This run uses the IHP SG13G2 PDK with a modified .lib file. The gates' delay, capacitance and power values were changed, so the results differ from those of the original IHP SG13G2. The other PDK files (.lef, .gds, wire RC) are unchanged.

--- src/rtl/wb_cmd_pkg.sv ---
// Shared types and constants for the Wishbone command dispatcher.
package wb_cmd_pkg;

    typedef enum logic [1:0] {
        ST_IDLE  = 2'd0,
        ST_ISSUE = 2'd1,
        ST_WAIT  = 2'd2
    } state_t;

    localparam logic [31:0] STATUS_IDX  = 32'h0000_0010;
    localparam logic [31:0] RESULT_IDX  = 32'h0000_0011;
    // Word index that the slave stage presents for opcode-config writes.
    localparam logic [31:0] OPCODE_ADDR = 32'h3FFF_FFFF;

    localparam int STAT_BUSY    = 0;
    localparam int STAT_DONE    = 1;
    localparam int STAT_ERR     = 2;
    localparam int STAT_TIMEOUT = 3;

    function automatic logic [31:0] status_word(input logic busy, input logic done,
                                                input logic err, input logic tmo);
        logic [31:0] w;
        w               = '0;
        w[STAT_BUSY]    = busy;
        w[STAT_DONE]    = done;
        w[STAT_ERR]     = err;
        w[STAT_TIMEOUT] = tmo;
        return w;
    endfunction

endpackage

--- src/rtl/wb_cmd_dispatch.sv ---
// Operand bank plus single-outstanding command launcher toward the compute core,
// with response timeout and combinational register readback.
//
//   state    | meaning
//   ---------+-----------------------------------------------------
//   ST_IDLE  | no command in flight; opcode/operand writes accepted
//   ST_ISSUE | cmd_valid held until the core asserts cmd_ready
//   ST_WAIT  | waiting for rsp_valid, timer counting toward abort
module wb_cmd_dispatch
    import wb_cmd_pkg::*;
#(
    parameter int NUM_OPERANDS = 4,
    parameter int OPCODE_W     = 8,
    parameter int TIMEOUT      = 1024
) (
    input  logic                      wb_clk_i,
    input  logic                      wb_rst_n_i,
    input  logic                      config_en,
    input  logic                      wb_write_req,
    input  logic                      wb_read_req,
    input  logic [31:0]               wishbone_addr,
    input  logic [31:0]               wishbone_data,
    output logic [31:0]               wishbone_output,
    output logic                      cmd_valid,
    input  logic                      cmd_ready,
    output logic [OPCODE_W-1:0]       cmd_opcode,
    output logic [32*NUM_OPERANDS-1:0] cmd_operands,
    input  logic                      rsp_valid,
    input  logic [31:0]               rsp_data,
    output logic                      done_irq
);

    localparam int TW = $clog2(TIMEOUT);
    localparam logic [TW-1:0] TMAX = TW'(TIMEOUT - 1);

    state_t              state_q, state_d;
    logic [TW-1:0]       timer_q, timer_d;
    logic                wr_pend, op_pend;
    logic [OPCODE_W-1:0] opcode_q;
    logic [31:0]         operand_q [NUM_OPERANDS];
    logic [31:0]         result_q;
    logic                done_q, err_q, tmo_q;

    logic                busy;
    logic                opnd_hit;
    logic                rsp_take;
    logic                tmo_hit;
    logic                busy_wr_err;
    logic                rd_clr;

    assign busy = (state_q != ST_IDLE);

    always_comb begin
        opnd_hit = 1'b0;
        for (int i = 0; i < NUM_OPERANDS; i++) begin
            if (wishbone_addr == 32'(i)) opnd_hit = 1'b1;
        end
    end

    // A busy write is an error whether it targets the opcode or an operand.
    assign busy_wr_err = busy & (op_pend | (wr_pend & opnd_hit));
    assign rd_clr      = wb_read_req & (wishbone_addr == STATUS_IDX);

    always_ff @(posedge wb_clk_i or negedge wb_rst_n_i) begin
        if (!wb_rst_n_i) begin
            wr_pend <= 1'b0;
            op_pend <= 1'b0;
        end else begin
            wr_pend <= wb_write_req;
            op_pend <= config_en & wb_write_req;
        end
    end

    always_ff @(posedge wb_clk_i or negedge wb_rst_n_i) begin
        if (!wb_rst_n_i) begin
            state_q <= ST_IDLE;
            timer_q <= '0;
        end else begin
            state_q <= state_d;
            timer_q <= timer_d;
        end
    end

    always_comb begin
        state_d  = state_q;
        timer_d  = timer_q;
        rsp_take = 1'b0;
        tmo_hit  = 1'b0;
        case (state_q)
            ST_IDLE: begin
                if (op_pend) state_d = ST_ISSUE;
            end
            ST_ISSUE: begin
                if (cmd_ready) begin
                    state_d = ST_WAIT;
                    timer_d = '0;
                end
            end
            ST_WAIT: begin
                if (rsp_valid) begin
                    rsp_take = 1'b1;
                    state_d  = ST_IDLE;
                end else if (timer_q == TMAX) begin
                    tmo_hit = 1'b1;
                    state_d = ST_IDLE;
                    timer_d = '0;
                end else begin
                    timer_d = timer_q + TW'(1);
                end
            end
            default: state_d = ST_IDLE;
        endcase
    end

    always_ff @(posedge wb_clk_i or negedge wb_rst_n_i) begin
        if (!wb_rst_n_i) begin
            opcode_q <= '0;
            result_q <= '0;
            for (int i = 0; i < NUM_OPERANDS; i++) operand_q[i] <= '0;
        end else begin
            if (!busy && op_pend) opcode_q <= wishbone_data[OPCODE_W-1:0];
            if (rsp_take) result_q <= rsp_data;
            for (int i = 0; i < NUM_OPERANDS; i++) begin
                if (!busy && wr_pend && !op_pend && (wishbone_addr == 32'(i)))
                    operand_q[i] <= wishbone_data;
            end
        end
    end

    // Set events beat a same-edge read-to-clear.
    always_ff @(posedge wb_clk_i or negedge wb_rst_n_i) begin
        if (!wb_rst_n_i) begin
            done_q <= 1'b0;
            err_q  <= 1'b0;
            tmo_q  <= 1'b0;
        end else begin
            if (rsp_take)                  done_q <= 1'b1;
            else if (rd_clr)               done_q <= 1'b0;
            if (tmo_hit || busy_wr_err)    err_q  <= 1'b1;
            else if (rd_clr)               err_q  <= 1'b0;
            if (tmo_hit)                   tmo_q  <= 1'b1;
            else if (rd_clr)               tmo_q  <= 1'b0;
        end
    end

    always_comb begin
        wishbone_output = '0;
        if (wishbone_addr == STATUS_IDX) begin
            wishbone_output = status_word(busy, done_q, err_q, tmo_q);
        end else if (wishbone_addr == RESULT_IDX) begin
            wishbone_output = result_q;
        end else begin
            for (int i = 0; i < NUM_OPERANDS; i++) begin
                if (wishbone_addr == 32'(i)) wishbone_output = operand_q[i];
            end
        end
    end

    always_comb begin
        cmd_operands = '0;
        for (int i = 0; i < NUM_OPERANDS; i++) cmd_operands[32*i +: 32] = operand_q[i];
    end

    assign cmd_valid  = (state_q == ST_ISSUE);
    assign cmd_opcode = opcode_q;
    assign done_irq   = done_q;

endmodule

--- config.mk ---
export PLATFORM = ihp-sg13g2
export DESIGN_NAME = wb_cmd_dispatch
export DESIGN_NICKNAME = d
export VERILOG_FILES = /design/src/rtl/wb_cmd_pkg.sv /design/src/rtl/wb_cmd_dispatch.sv
export SDC_FILE = /design/constraint.sdc
export NUM_CORES = 1
export LEC_CHECK = 0
export BUFFER_PORTS_ARGS = -buffer_cell sg13g2_buf_1
export CAP_MARGIN = 20
export CELL_PAD_IN_SITES_DETAIL_PLACEMENT = 0
export CELL_PAD_IN_SITES_GLOBAL_PLACEMENT = 2
export CORE_MARGIN = 22
export CORE_UTILIZATION = 33
export CTS_CLUSTER_SIZE = 5
export DETAILED_ROUTE_END_ITERATION = 10
export GPL_TIMING_DRIVEN = 0
export LIB_FILES = /design/modified/sg13g2_stdcell_typ_1p20V_25C.lib
export PLACE_DENSITY = 0.9
export SETUP_SLACK_MARGIN = 0.1
export SYNTH_ARGS = -nofsm -noshare
export SYNTH_HDL_FRONTEND = slang
export SYNTH_SLANG_ARGS = --single-unit
--- constraint.sdc ---
create_clock -name wb_clk_i -period 1.1 [get_ports wb_clk_i]
set_input_delay 0.165 -clock wb_clk_i [delete_from_list [all_inputs] [get_ports wb_clk_i]]
set_output_delay 0.165 -clock wb_clk_i [all_outputs]
set_load 0.03 [all_outputs]
--- ihp-sg13g2_excerpts/config.mk ---
# Some lines of ihp-sg13g2/config.mk
# A value set with ?= is a default, which the design's own settings replace.
export DONT_USE_CELLS += \
sg13g2_lgcp_1 \
sg13g2_sighold \
sg13g2_slgcp_1 \
sg13g2_dfrbp_2
export IO_PLACER_V ?= Metal2
export IO_PLACER_H ?= Metal3
export MIN_ROUTING_LAYER    ?= Metal2
export MAX_ROUTING_LAYER    ?= Metal5
--- ihp-sg13g2_excerpts/tech.lef ---
# Some lines of ihp-sg13g2/lef/sg13g2_tech.lef
LAYER Metal2
  TYPE ROUTING ;
  DIRECTION VERTICAL ;
  PITCH 0.48 ;
  WIDTH 0.20 ;
END Metal2
LAYER Metal3
  TYPE ROUTING ;
  DIRECTION HORIZONTAL ;
  PITCH 0.42 ;
  WIDTH 0.20 ;
END Metal3
LAYER Metal4
  TYPE ROUTING ;
  DIRECTION VERTICAL ;
  PITCH 0.48 ;
  WIDTH 0.20 ;
END Metal4
LAYER Metal5
  TYPE ROUTING ;
  DIRECTION HORIZONTAL ;
  PITCH 0.42 ;
  WIDTH 0.20 ;
END Metal5
# Some lines of ihp-sg13g2/lef/sg13g2_stdcell.lef
SITE CoreSite
  CLASS CORE ;
  SIZE 0.48 BY 3.78 ;
END CoreSite
--- ihp-sg13g2_excerpts/setRC.tcl ---
# Some lines of ihp-sg13g2/setRC.tcl
# kohm/um and pF/um, for estimates until the routed wires are extracted.
set_layer_rc -layer Metal2 -resistance 2.53519E-03 -capacitance 1.69121E-04
set_layer_rc -layer Metal3 -resistance 1.54329E-03 -capacitance 1.82832E-04
set_layer_rc -layer Metal4 -resistance 6.31424E-04 -capacitance 1.66454E-04
set_layer_rc -layer Metal5 -resistance 6.84051E-04 -capacitance 8.57431E-05
set_wire_rc -signal -resistance 2.07259E-03 -capacitance 1.73072E-04
set_wire_rc -clock -resistance 2.48603E-03 -capacitance 1.44812E-04
--- ihp-sg13g2_excerpts/modified/cells.lib ---
/* Modified .lib (not the original IHP SG13G2 values) */
/* Excerpt of the modified library that the flow read. It holds, for a selection of cell families,
   the type with the most instances after synthesis. Some cells of the worst setup path after
   synthesis are included. Delay tables are given for some arcs of that path, cut to the rows and
   columns near its slews and loads. Where several tables fit an arc's edges, the slowest sets its
   delay; tables that set no delay on this path are left out. The other tables are samples, cut to
   their first index points. Other cells, attributes and tables are omitted. */
/* /design/modified/sg13g2_stdcell_typ_1p20V_25C.lib (modified) */
library (sg13g2_stdcell_typ_1p20V_25C) {
  delay_model : table_lookup;
  capacitive_load_unit (1,pf);
  leakage_power_unit : "1pW";
  time_unit : "1ns";
  voltage_unit : "1V";
  input_threshold_pct_fall : 50;
  input_threshold_pct_rise : 50;
  nom_voltage : 1.2;
  output_threshold_pct_fall : 50;
  output_threshold_pct_rise : 50;
  slew_lower_threshold_pct_fall : 20;
  slew_lower_threshold_pct_rise : 20;
  slew_upper_threshold_pct_fall : 80;
  slew_upper_threshold_pct_rise : 80;
  power_lut_template (POWER_7x7ds1) {
    variable_1 : input_transition_time;
    variable_2 : total_output_net_capacitance;
  }
  lu_table_template (TIMING_DELAY_7x7ds1) {
    variable_1 : input_net_transition;
    variable_2 : total_output_net_capacitance;
  }
  power_lut_template (passive_POWER_7x1ds1) {
    variable_1 : input_transition_time;
  }
  cell (sg13g2_a21oi_1) {
    area : 9.072;
    pin (Y) {
      direction : "output";
      function : "!((A1*A2)+B1)";
      timing () {
        related_pin : "A2";
        timing_sense : negative_unate;
        timing_type : combinational;
        cell_rise (TIMING_DELAY_7x7ds1) {
          index_1 ("0.0186, 0.0966, 0.174");
          index_2 ("0.001, 0.0234, 0.039");
          values ( \
            "0.0379124, 0.128651, 0.190991", \
            "0.0573559, 0.15155, 0.213986", \
            "0.0690938, 0.170758, 0.233796" \
          );
        }
      }
    }
    pin (A1) {
      direction : "input";
      capacitance : 0.00340573;
      rise_capacitance : 0.00337409;
      fall_capacitance : 0.00343737;
    }
    pin (A2) {
      direction : "input";
      capacitance : 0.00344592;
      rise_capacitance : 0.00349828;
      fall_capacitance : 0.00339357;
    }
    pin (B1) {
      direction : "input";
      capacitance : 0.00325247;
      rise_capacitance : 0.00333214;
      fall_capacitance : 0.0031728;
    }
  }
  cell (sg13g2_a22oi_1) {
    area : 10.8486;
    cell_leakage_power : 186.079;
    pin (Y) {
      direction : "output";
      function : "!((A1*A2)+(B1*B2))";
      timing () {
        related_pin : "A2";
        timing_sense : negative_unate;
        timing_type : combinational;
        when : "(A1 * B1)";
        cell_fall (TIMING_DELAY_7x7ds1) {
          index_1 ("0.0186, 0.0966");
          index_2 ("0.001, 0.0234, 0.039");
          values ( \
            "0.0333838, 0.0989129, 0.143214", \
            "0.0542141, 0.124672, 0.16925" \
          );
        }
      }
      internal_power () {
        related_pin : "B2";
        rise_power (POWER_7x7ds1) {
          index_1 ("0.0186, 0.0966, 0.174");
          index_2 ("0.001, 0.0234, 0.039");
          values ( \
            "0.00383108, 0.00419284, 0.00417538", \
            "0.00343903, 0.00385808, 0.00394752", \
            "0.00351662, 0.00382934, 0.0038167" \
          );
        }
      }
    }
    pin (A1) {
      direction : "input";
      capacitance : 0.00350708;
      rise_capacitance : 0.00348104;
      fall_capacitance : 0.00353311;
    }
    pin (A2) {
      direction : "input";
      capacitance : 0.00349813;
      rise_capacitance : 0.00355618;
      fall_capacitance : 0.00344009;
    }
    pin (B1) {
      direction : "input";
      capacitance : 0.00343279;
      rise_capacitance : 0.00358781;
      fall_capacitance : 0.00327779;
    }
    pin (B2) {
      direction : "input";
      capacitance : 0.00340739;
      rise_capacitance : 0.00347903;
      fall_capacitance : 0.00333576;
    }
  }
  cell (sg13g2_and2_1) {
    area : 9.072;
    cell_leakage_power : 176.141;
    pin (X) {
      direction : "output";
      function : "(A*B)";
      timing () {
        related_pin : "A";
        timing_sense : positive_unate;
        timing_type : combinational;
        cell_rise (TIMING_DELAY_7x7ds1) {
          index_1 ("0.0186, 0.0966, 0.174");
          index_2 ("0.001, 0.0234");
          values ( \
            "0.0444193, 0.0905049", \
            "0.0659864, 0.112724", \
            "0.0801394, 0.127431" \
          );
        }
      }
    }
    pin (A) {
      direction : "input";
      capacitance : 0.0020849;
      rise_capacitance : 0.00208638;
      fall_capacitance : 0.00208341;
    }
    pin (B) {
      direction : "input";
      capacitance : 0.00207962;
      rise_capacitance : 0.00212339;
      fall_capacitance : 0.00203585;
    }
  }
  cell (sg13g2_buf_1) {
    area : 7.2576;
    cell_leakage_power : 194.158;
    pin (X) {
      direction : "output";
      function : "A";
    }
    pin (A) {
      direction : "input";
      capacitance : 0.00199178;
      rise_capacitance : 0.0020176;
      fall_capacitance : 0.00196596;
    }
  }
  cell (sg13g2_buf_2) {
    area : 9.072;
    pin (X) {
      direction : "output";
      function : "A";
      timing () {
        related_pin : "A";
        timing_sense : positive_unate;
        timing_type : combinational;
        cell_rise (TIMING_DELAY_7x7ds1) {
          index_1 ("0.0186, 0.0966");
          index_2 ("0.001, 0.0468");
          values ( \
            "0.0493401, 0.111058", \
            "0.0822874, 0.144956" \
          );
        }
      }
    }
    pin (A) {
      direction : "input";
      capacitance : 0.00230495;
      rise_capacitance : 0.00234344;
      fall_capacitance : 0.00226646;
    }
  }
  cell (sg13g2_buf_4) {
    area : 14.5152;
    pin (X) {
      direction : "output";
      function : "A";
      timing () {
        related_pin : "A";
        timing_sense : positive_unate;
        timing_type : combinational;
        cell_rise (TIMING_DELAY_7x7ds1) {
          index_1 ("0.0186, 0.0966");
          index_2 ("0.001, 0.0936, 0.156");
          values ( \
            "0.0623592, 0.128895, 0.167635", \
            "0.0990546, 0.166632, 0.205169" \
          );
        }
      }
    }
    pin (A) {
      direction : "input";
      capacitance : 0.00325789;
      rise_capacitance : 0.0033961;
      fall_capacitance : 0.0031197;
    }
  }
  cell (sg13g2_dfrbpq_1) {
    area : 48.9888;
    cell_leakage_power : 969.98;
    pin (Q) {
      direction : "output";
      function : "IQ";
      timing () {
        related_pin : "CLK";
        timing_sense : non_unate;
        timing_type : rising_edge;
        cell_rise (TIMING_DELAY_7x7ds1) {
          index_1 ("0.0186, 0.0966, 0.174");
          index_2 ("0.001, 0.0234, 0.039");
          values ( \
            "0.131302, 0.186107, 0.222492", \
            "0.162862, 0.21815, 0.254633", \
            "0.184424, 0.23961, 0.276084" \
          );
        }
      }
    }
    pin (CLK) {
      direction : "input";
      capacitance : 0.00271429;
      rise_capacitance : 0.00290996;
      fall_capacitance : 0.002486;
      internal_power () {
        rise_power (passive_POWER_7x1ds1) {
          index_1 ("0.0186, 0.0966, 0.174");
          values ( \
            "0.0163493, 0.0157775, 0.0158166" \
          );
        }
      }
    }
    pin (D) {
      direction : "input";
      capacitance : 0.00139123;
      rise_capacitance : 0.00138134;
      fall_capacitance : 0.00140113;
    }
    pin (RESET_B) {
      direction : "input";
      capacitance : 0.00498493;
      rise_capacitance : 0.00499466;
      fall_capacitance : 0.00497681;
    }
    ff (IQ,IQN) {
      clear : "RESET_B'";
      clocked_on : "CLK";
      next_state : "D";
    }
  }
  cell (sg13g2_inv_1) {
    area : 5.4432;
    cell_leakage_power : 144.277;
    pin (Y) {
      direction : "output";
      function : "!(A)";
      timing () {
        related_pin : "A";
        timing_sense : negative_unate;
        timing_type : combinational;
        cell_rise (TIMING_DELAY_7x7ds1) {
          index_1 ("0.0186, 0.0966");
          index_2 ("0.001, 0.0234");
          values ( \
            "0.0213873, 0.0882928", \
            "0.0414267, 0.132474" \
          );
        }
      }
    }
    pin (A) {
      direction : "input";
      capacitance : 0.00249468;
      rise_capacitance : 0.0025397;
      fall_capacitance : 0.00244967;
    }
  }
  cell (sg13g2_mux2_1) {
    area : 18.144;
    cell_leakage_power : 396.606;
    pin (X) {
      direction : "output";
      function : "(!S*A0)+(S*A1)";
      timing () {
        related_pin : "A0";
        timing_sense : positive_unate;
        timing_type : combinational;
        cell_rise (TIMING_DELAY_7x7ds1) {
          index_1 ("0.0186, 0.0966, 0.174");
          index_2 ("0.001, 0.0234, 0.039");
          values ( \
            "0.0839835, 0.159055, 0.206242", \
            "0.121735, 0.19716, 0.24445", \
            "0.147425, 0.2238, 0.271242" \
          );
        }
      }
      internal_power () {
        related_pin : "S";
        rise_power (POWER_7x7ds1) {
          index_1 ("0.0186, 0.0966");
          index_2 ("0.001, 0.0234, 0.039");
          values ( \
            "0.0104383, 0.010876, 0.0109076", \
            "0.0103332, 0.0107487, 0.0108159" \
          );
        }
      }
    }
    pin (A0) {
      direction : "input";
      capacitance : 0.0025303;
      rise_capacitance : 0.00256894;
      fall_capacitance : 0.00249165;
    }
    pin (A1) {
      direction : "input";
      capacitance : 0.002625;
      rise_capacitance : 0.00266348;
      fall_capacitance : 0.00258651;
    }
    pin (S) {
      direction : "input";
      capacitance : 0.00459578;
      rise_capacitance : 0.0046379;
      fall_capacitance : 0.00455367;
    }
  }
  cell (sg13g2_nand2b_1) {
    area : 9.072;
    cell_leakage_power : 167.203;
    pin (Y) {
      direction : "output";
      function : "!(!A_N*B)";
      timing () {
        related_pin : "A_N";
        timing_sense : positive_unate;
        timing_type : combinational;
        cell_fall (TIMING_DELAY_7x7ds1) {
          index_1 ("0.0186, 0.0966");
          index_2 ("0.001, 0.0234");
          values ( \
            "0.0413492, 0.104733", \
            "0.0626063, 0.126381" \
          );
        }
      }
    }
    pin (A_N) {
      direction : "input";
      capacitance : 0.00177132;
      rise_capacitance : 0.00179496;
      fall_capacitance : 0.00174769;
    }
    pin (B) {
      direction : "input";
      capacitance : 0.00239004;
      rise_capacitance : 0.00248353;
      fall_capacitance : 0.00229656;
    }
  }
  cell (sg13g2_nor2_1) {
    area : 7.2576;
    cell_leakage_power : 161.701;
    pin (Y) {
      direction : "output";
      function : "!(A+B)";
    }
    pin (A) {
      direction : "input";
      capacitance : 0.00264539;
      rise_capacitance : 0.0026206;
      fall_capacitance : 0.00267019;
    }
    pin (B) {
      direction : "input";
      capacitance : 0.00253958;
      rise_capacitance : 0.00260371;
      fall_capacitance : 0.00247545;
    }
  }
  cell (sg13g2_nor2b_1) {
    area : 9.072;
    pin (Y) {
      direction : "output";
      function : "!(A+!B_N)";
      timing () {
        related_pin : "B_N";
        timing_sense : positive_unate;
        timing_type : combinational;
        cell_rise (TIMING_DELAY_7x7ds1) {
          index_1 ("0.0186, 0.0966, 0.174");
          index_2 ("0.001, 0.0234");
          values ( \
            "0.0517612, 0.146303", \
            "0.0759089, 0.170629", \
            "0.0914321, 0.186283" \
          );
        }
      }
    }
    pin (A) {
      direction : "input";
      capacitance : 0.00254343;
      rise_capacitance : 0.00260772;
      fall_capacitance : 0.00247913;
    }
    pin (B_N) {
      direction : "input";
      capacitance : 0.00197136;
      rise_capacitance : 0.00199763;
      fall_capacitance : 0.00194509;
    }
  }
  cell (sg13g2_nor4_2) {
    area : 21.7728;
    pin (Y) {
      direction : "output";
      function : "!(A+B+C+D)";
      timing () {
        related_pin : "A";
        timing_sense : negative_unate;
        timing_type : combinational;
        cell_rise (TIMING_DELAY_7x7ds1) {
          index_1 ("0.0186, 0.0966");
          index_2 ("0.001, 0.0468, 0.078");
          values ( \
            "0.0800669, 0.278002, 0.410756", \
            "0.0983952, 0.296726, 0.429957" \
          );
        }
      }
    }
    pin (A) {
      direction : "input";
      capacitance : 0.00501023;
      rise_capacitance : 0.00495234;
      fall_capacitance : 0.0050681;
    }
    pin (B) {
      direction : "input";
      capacitance : 0.00497393;
      rise_capacitance : 0.00495883;
      fall_capacitance : 0.00498902;
    }
    pin (C) {
      direction : "input";
      capacitance : 0.00493469;
      rise_capacitance : 0.00495913;
      fall_capacitance : 0.00491025;
    }
    pin (D) {
      direction : "input";
      capacitance : 0.00481455;
      rise_capacitance : 0.00497525;
      fall_capacitance : 0.00465386;
    }
  }
  cell (sg13g2_o21ai_1) {
    area : 9.072;
    cell_leakage_power : 153.234;
    pin (Y) {
      direction : "output";
      function : "!((A1+A2)*B1)";
      timing () {
        related_pin : "A1";
        timing_sense : negative_unate;
        timing_type : combinational;
        cell_rise (TIMING_DELAY_7x7ds1) {
          index_1 ("0.0186, 0.0966");
          index_2 ("0.001, 0.0234");
          values ( \
            "0.0641678, 0.214682", \
            "0.0915344, 0.245791" \
          );
        }
      }
    }
    pin (A1) {
      direction : "input";
      capacitance : 0.00279839;
      rise_capacitance : 0.00287527;
      fall_capacitance : 0.0027215;
    }
    pin (A2) {
      direction : "input";
      capacitance : 0.0027727;
      rise_capacitance : 0.00292786;
      fall_capacitance : 0.00261754;
    }
    pin (B1) {
      direction : "input";
      capacitance : 0.00266399;
      rise_capacitance : 0.00273868;
      fall_capacitance : 0.0025893;
    }
  }
  cell (sg13g2_or2_1) {
    area : 9.072;
    cell_leakage_power : 252.769;
    pin (X) {
      direction : "output";
      function : "(A+B)";
      timing () {
        related_pin : "A";
        timing_sense : positive_unate;
        timing_type : combinational;
        cell_rise (TIMING_DELAY_7x7ds1) {
          index_1 ("0.0186, 0.0966");
          index_2 ("0.001, 0.0234, 0.039");
          values ( \
            "0.0580577, 0.126011, 0.170747", \
            "0.0963363, 0.164829, 0.209619" \
          );
        }
      }
    }
    pin (A) {
      direction : "input";
      capacitance : 0.00266625;
      rise_capacitance : 0.00265604;
      fall_capacitance : 0.00267645;
    }
    pin (B) {
      direction : "input";
      capacitance : 0.00248089;
      rise_capacitance : 0.00253688;
      fall_capacitance : 0.00242489;
    }
  }
}
# results with the modified .lib
Word level (Yosys, flattened, before mapping)
Cells that the tools add are included.
{"block": "totals", "input_bits": 103, "out_inout_bits": 170, "regBits": 185, "wordCells": 78}
{"block": "classes", "muxes": 28, "n_reduce_logical": 19, "add_sub_neg": 1, "n_bitwise": 5, "n_eq_ne": 12}
{"op": "$mux 32", "n": 6}
{"op": "$eq 32x2->1 const B", "n": 2}
{"op": "$eq 32x5->1 const B", "n": 2}
{"op": "$eq 32x1->1 const B", "n": 1}
{"op": "$logic_not 32->1", "n": 1}
{"op": "$mux 10", "n": 3}
{"op": "$pmux 10 s2", "n": 1}
{"op": "$mux 1", "n": 13}
{"op": "$add 10x1->10 const B", "n": 1}
{"op": "$eq 10x10->1 const B", "n": 1}
{"op": "$reduce_bool 2->1", "n": 5}
{"op": "$mux 2", "n": 4}
{"op": "$logic_and 1x1->1", "n": 7}
{"op": "$pmux 2 s3", "n": 1}
{"op": "$reduce_and 3->1", "n": 2}
{"op": "$and 1x1->1", "n": 4}
{"op": "$ne 2x2->1 const B", "n": 2}
{"op": "$ne 3x3->1 const B", "n": 1}
{"op": "$eq 2x1->1 const B", "n": 1}
{"op": "$eq 2x2->1 const B", "n": 1}
{"op": "$logic_not 1->1", "n": 2}
{"op": "$logic_not 2->1", "n": 1}
{"op": "$ne 2x1->1 const B", "n": 1}
{"op": "$logic_or 1x1->1", "n": 1}
{"op": "$or 1x1->1", "n": 1}

Logic depth before layout (Yosys ltp)
{"block": "depth", "depth_word": 10, "mapped_depth": 9, "ltp_nobuf": 5}

Least setup slack after synthesis
OpenSTA, ideal clock, no wires.
{"block": "synth_timing", "path_kind": "input-to-output", "from": "input port wishbone_addr[6]", "to": "output port wishbone_output[21]", "path_slack_ns": 0.032, "arrival_ns": 0.903, "path_buffers": 2, "stages": 7, "path_cell_list": "nor4_2 nor2b_1 buf_2 buf_4 a22oi_1 nand2b_1 a21oi_1"}
{"block": "synth_via", "elab_chain_cells": 7, "elab_cells_between_ends": 12, "cone_classes": "eq/ne: 5; mux: 6; reduce/logical: 1"}
{"element": "start: declaration", "line": "wb_cmd_dispatch.sv:21", "source": "input logic [31:0] wishbone_addr,"}
{"element": "$logic_not 32->1", "line": "wb_cmd_dispatch.sv:154", "source": "if (wishbone_addr == 32'(i)) wishbone_output = operand_q[i];"}
{"element": "$mux 32 (4 in a row)", "line": "wb_cmd_dispatch.sv:154"}
{"element": "$mux 32", "line": "wb_cmd_dispatch.sv:150", "source": "end else if (wishbone_addr == RESULT_IDX) begin"}
{"element": "$mux 32 *", "line": "wb_cmd_dispatch.sv:148", "source": "if (wishbone_addr == STATUS_IDX) begin"}
{"element": "end: declaration", "line": "wb_cmd_dispatch.sv:23", "source": "output logic [31:0] wishbone_output,"}
Every way passes the cells marked *; elsewhere a longest branch is shown, timed or not.

Worst setup path in the final report
{"block": "layout_timing", "from": "input port wishbone_addr[7]", "to": "output port wishbone_output[28]"}
Same word-level chain as after synthesis.

Cells and area after synthesis, for the excerpt's cell types
{"lib_cell": "mux2_1", "n": 200, "total_area_um2": 3628.8}
{"lib_cell": "dfrbpq_1", "n": 185, "total_area_um2": 9062.9}
{"lib_cell": "a22oi_1", "n": 58, "total_area_um2": 629.2}
{"lib_cell": "a21oi_1", "n": 34, "total_area_um2": 308.4}
{"lib_cell": "nand2b_1", "n": 34, "total_area_um2": 308.4}
{"lib_cell": "buf_1", "n": 29, "total_area_um2": 210.5}
{"lib_cell": "o21ai_1", "n": 24, "total_area_um2": 217.7}
{"lib_cell": "buf_4", "n": 10, "total_area_um2": 145.2}
{"lib_cell": "nor2_1", "n": 10, "total_area_um2": 72.6}
{"lib_cell": "buf_2", "n": 9, "total_area_um2": 81.6}
{"lib_cell": "and2_1", "n": 7, "total_area_um2": 63.5}
{"lib_cell": "nor4_2", "n": 6, "total_area_um2": 130.6}
{"lib_cell": "nor2b_1", "n": 5, "total_area_um2": 45.4}
{"lib_cell": "or2_1", "n": 5, "total_area_um2": 45.4}
{"lib_cell": "inv_1", "n": 5, "total_area_um2": 27.2}
{"lib_cell": "other types (14)", "n": 59, "total_area_um2": 791.1}
{"lib_cell": "total", "n": 680, "total_area_um2": 15768.6}

Worst setup path after synthesis, arc by arc
OpenSTA, ideal clock, no wires.
{"block": "synth_launch", "path_kind": "input-to-output", "port_arrival_ns": 0.1650}
{"lib_cell": "nor4_2", "arc": "A -> Y", "edges": "fall -> rise", "in_slew_ns": 0.0000, "output_load_pF": 0.0184, "cell_delay_ns": 0.1511}
{"lib_cell": "nor2b_1", "arc": "B_N -> Y", "edges": "rise -> rise", "in_slew_ns": 0.1534, "output_load_pF": 0.0067, "cell_delay_ns": 0.1113}
{"lib_cell": "buf_2", "arc": "A -> X", "edges": "rise -> rise", "in_slew_ns": 0.0550, "output_load_pF": 0.0339, "cell_delay_ns": 0.1093}
{"lib_cell": "buf_4", "arc": "A -> X", "edges": "rise -> rise", "in_slew_ns": 0.0700, "output_load_pF": 0.0356, "cell_delay_ns": 0.1116}
{"lib_cell": "a22oi_1", "arc": "A2 -> Y", "edges": "rise -> fall", "in_slew_ns": 0.0471, "output_load_pF": 0.0018, "cell_delay_ns": 0.0432}
{"lib_cell": "nand2b_1", "arc": "A_N -> Y", "edges": "fall -> fall", "in_slew_ns": 0.0392, "output_load_pF": 0.0034, "cell_delay_ns": 0.0537}
{"lib_cell": "a21oi_1", "arc": "A2 -> Y", "edges": "fall -> rise", "in_slew_ns": 0.0280, "output_load_pF": 0.0300, "cell_delay_ns": 0.1578}
{"block": "synth_capture", "arrival_ns": 0.9031, "required_time_ns": 0.9350, "path_slack_ns": 0.0319}

# results with the modified .lib
==> results.cfg <==
[grt]
grt_first_pass_wirelength_um = 67600
grt_antenna_before_repair = 0
grt.overflow.total = 0
globalRouteTotalUtil = 0.0910
grt_pass1_vias = 7552
grt_max_degree = 17

[sta]
rsz0062_at_grt = true
finalSetupTns_ns = -4.68
slew_viol_final = 0
hold_violations = 0
drv_fanout = 1
period_share = 1.09
worst_pin_slew_ns = 0.221
period_minus_slack_ns = 1.20
max_freq_mhz = 831
timing.final.ws_setup_ns = -0.104
finalSetupViolCount = 67
relSlewSlack = 0.912
fin_skew_ns = 0.00872

[yosys]
synth_warnings = 1
synth.distinct_cells = 29
yosys.area.top_type_share = 0.575
postSynthCellCount = 680
yosysMostFrequentCell = mux2_1
synth_largest_area_cell = dfrbpq_1
synthSimpleGateAreaFrac = 0.0720
synth_common_cells = mux2_1, dfrbpq_1, a22oi_1
yosys-top-cells-area = dfrbpq_1, mux2_1, a22oi_1
synth-seq-area-share = 0.575
syn_nets = 783
ys.flop_type = dfrbpq_1
syn-mean-instance-area_um2 = 23.2
muxShareOfSynthArea = 0.235
ys_seq_elements = 185
netlist_area_um2 = 15800
synth_compound_area_frac = 0.0742
synth_comb_area_leader = multiplexers
yosys.area_share.xor_xnor = 0

[power_and_ir_drop]
swShare = 0.119
seqPwrFrac = 0.605
p_comb_frac = 0.058
p_int_uw = 22200
p_clk_frac = 0.337
peakVddDrop_mv = 21.6
p_leak_uw = 3.65
p_sw_uw = 2990
powerDensity_nw_per_um2 = 1120

[die]
die-area_um2 = 69000
ioPinCount = 273
die_h_um = 263
placementRows = 57
core_area_um2 = 47100
n_tap_cell = 0
initial_core_util = 0.335
die_w_um = 263

[layout]
multi_input_area_um2 = 6220
nFillCells = 2607
register_area_um2 = 9060
area_growth_pct = 42.2
fin_nets = 1218
num_antenna_cells = 0
drive_gt1_frac = 0.213

[clocking]
cts_root_buffer = buf_8
clockBufferDepth = 3
cts_made_buffers = 49
cts_tree = done
clock_latency_ns = 0.31
clkSinkCount = 185
clk_pin_slew_ns = 0.03
h-tree-depth = 5

[placed_design]
pre_cts_ws_ns = -0.813
hpwl_um = 37800
gp_congestion = 0.577
port_buffers = 270

[detailed_routing]
totalWireLength_um = 48200
first_iter_violations = 350
detail-route-antenna-nets = 0
firstDrtPassIters = 4
vias = 6940
wl_metal4_um = 1040
routedWlPerCell_um = 43.0
wl_metal3_um = 22400
viasPerCell = 6.20
remaining_drc_errors = 0
drt-metal2-wl_um = 24700

[min_path]
min_path_type = in -> reg
hold_end = result_q[28]
worstHoldStart = rsp_data[28]
hold_depth = 2

[worst_setup_path]
timing.rr.start = state_q[0]
r2r_end = cmd_operands[104]
cp_common_cell = buf_16
cp_max_fo = 8
worst-setup-path-type = in -> out
endpoint_kind = output pin
crit_chain = buf_16 -> nor4_2 -> buf_8 -> nor2b_2 -> buf_8 -> buf_16 -> buf_16 -> buf_16 -> a22oi_1 -> nand2b_1 -> a21oi_2 -> buf_8
crit_required_ns = 0.94
ff2ff_setup_slack_ns = -0.01
worstRegToRegCells = 9
worstPathArrival_ns = 1.04
cpPeakStageDelay_ns = 0.13
startpoint_type = primary input
slowest_stage = nor4_2

[run]
max_cap_viol_count = 0

[outcome]
violations = fanout limit, setup timing
status = complete, but fails checks
-- sequential cells by signal (all words and copies together), names as in the netlist --
register / flops
cmd_opcode: 8
cmd_operands: 128
done_irq: 1
err_q: 1
op_pend: 1
result_q: 32
state_q: 2
timer_q: 10
tmo_q: 1
wr_pend: 1
-- per-layer routing --
metal / track usage / share of wire / vias to the layer above
Metal5: 0 / 0 / -
Metal4: 0.00252 / 0.022 / 0
Metal3: 0.152 / 0.46 / 112
Metal2: 0.216 / 0.51 / 3320
Metal1: - / - / 3508
-- worst max-delay path by stage --
stage | slack (ns) | from | cells past startpoint | end
2_1_floorplan | 0.07 | wishbone_addr[4] | 7 | wishbone_output[17]
6_report | -0.10 | wishbone_addr[7] | 12 | wishbone_output[28]
5_1_grt | -0.16 | wishbone_addr[7] | 12 | wishbone_output[28]
3_3_place_gp | -2.97 | wb_rst_n_i | 1 | cmd_operands[84]
3_5_place_dp | -0.81 | wishbone_addr[4] | 11 | wishbone_output[26]
4_1_cts | -0.10 | wishbone_addr[6] | 11 | wishbone_output[28]
-- placed cells by master (no fill, tap or decap) --
cell	netlist	layout
a21oi_2	0	29
nor2_1	10	6
nor2_2	0	4
dfrbpq_1	185	185
inv_1	5	12
a22oi_1	58	58
buf_2	9	21
a221oi_1	1	1
a21oi_1	34	5
or2_1	5	5
nor4_1	4	4
nand2b_1	34	34
or3_1	2	2
nor2b_2	0	3
and4_1	2	2
mux4_1	2	2
buf_1	29	289
nand3_1	4	4
nor3_1	5	2
mux2_1	200	200
nor4_2	6	6
and2_1	7	7
buf_4	10	30
nor2b_1	5	2
nand3b_1	1	1
buf_8	4	99
buf_16	3	42
and3_1	4	4
nand2_1	20	19
nor3_2	1	4
nand2_2	0	1
o21ai_1	24	24
nand4_1	6	6
dlygate4sd3_1	0	7
-- cell families after synthesis --
logic type | after synthesis
buffers and inverters | 60
AOI/OAI and AO/OA | 117
muxes | 202
and+or+nand+nor | 116
DFF | 185
-- power by group through the flow --
stage               logic, µW  registers, µW  clock network (µW)
floorplan                 680          15300                   0
global placement         1220          15500                   0
detailed placement       1310          15300                   0
CTS                      1430          15200                8560
global route             1560          15300                8870
finish                   1460          15200                8500
-- area by class of cell --
type,instances,share of cell area
flip-flops and latches,185,0.404
multi-input cells,435,0.277
repair buffers,384,0.201
clock buffers,49,0.0671
plain buffers,55,0.0471
clock inverters,7,0.00170
inverters,5,0.00121
-- metrics by stage --
stage / instance area (µm²) / utilization / total power, µW / cells / hold slack [ns]
floorplan: 15900 / - / 16000 / 680 / 0.192
global placement: 17900 / 0.379 / 16700 / 950 / 0.237
detailed placement: 18400 / 0.391 / 16600 / 1023 / 0.238
CTS: 22100 / 0.470 / 25200 / 1113 / 0.00363
global route: 22400 / 0.477 / 25700 / 1120 / 0.000205
finish: 22400 / 0.477 / 25200 / 1120 / 0.0389
-- critical path, delay by kind of cell --
kind | cells | cell delay (ns)
compound gates | 2 | 0.10
simple gates | 3 | 0.30
buf+inv | 7 | 0.48
-- what timing repair did --
action	4_1_cts	5_1_grt
endpoints found under the setup margin	157	194
endpoints found under the hold margin	6	2
cloned	0	0
pin swaps	23	4
resized for setup	286	26
setup buffers	29	5
hold buffers	5	2
No activity file was read; power rests on OpenSTA's default activity.
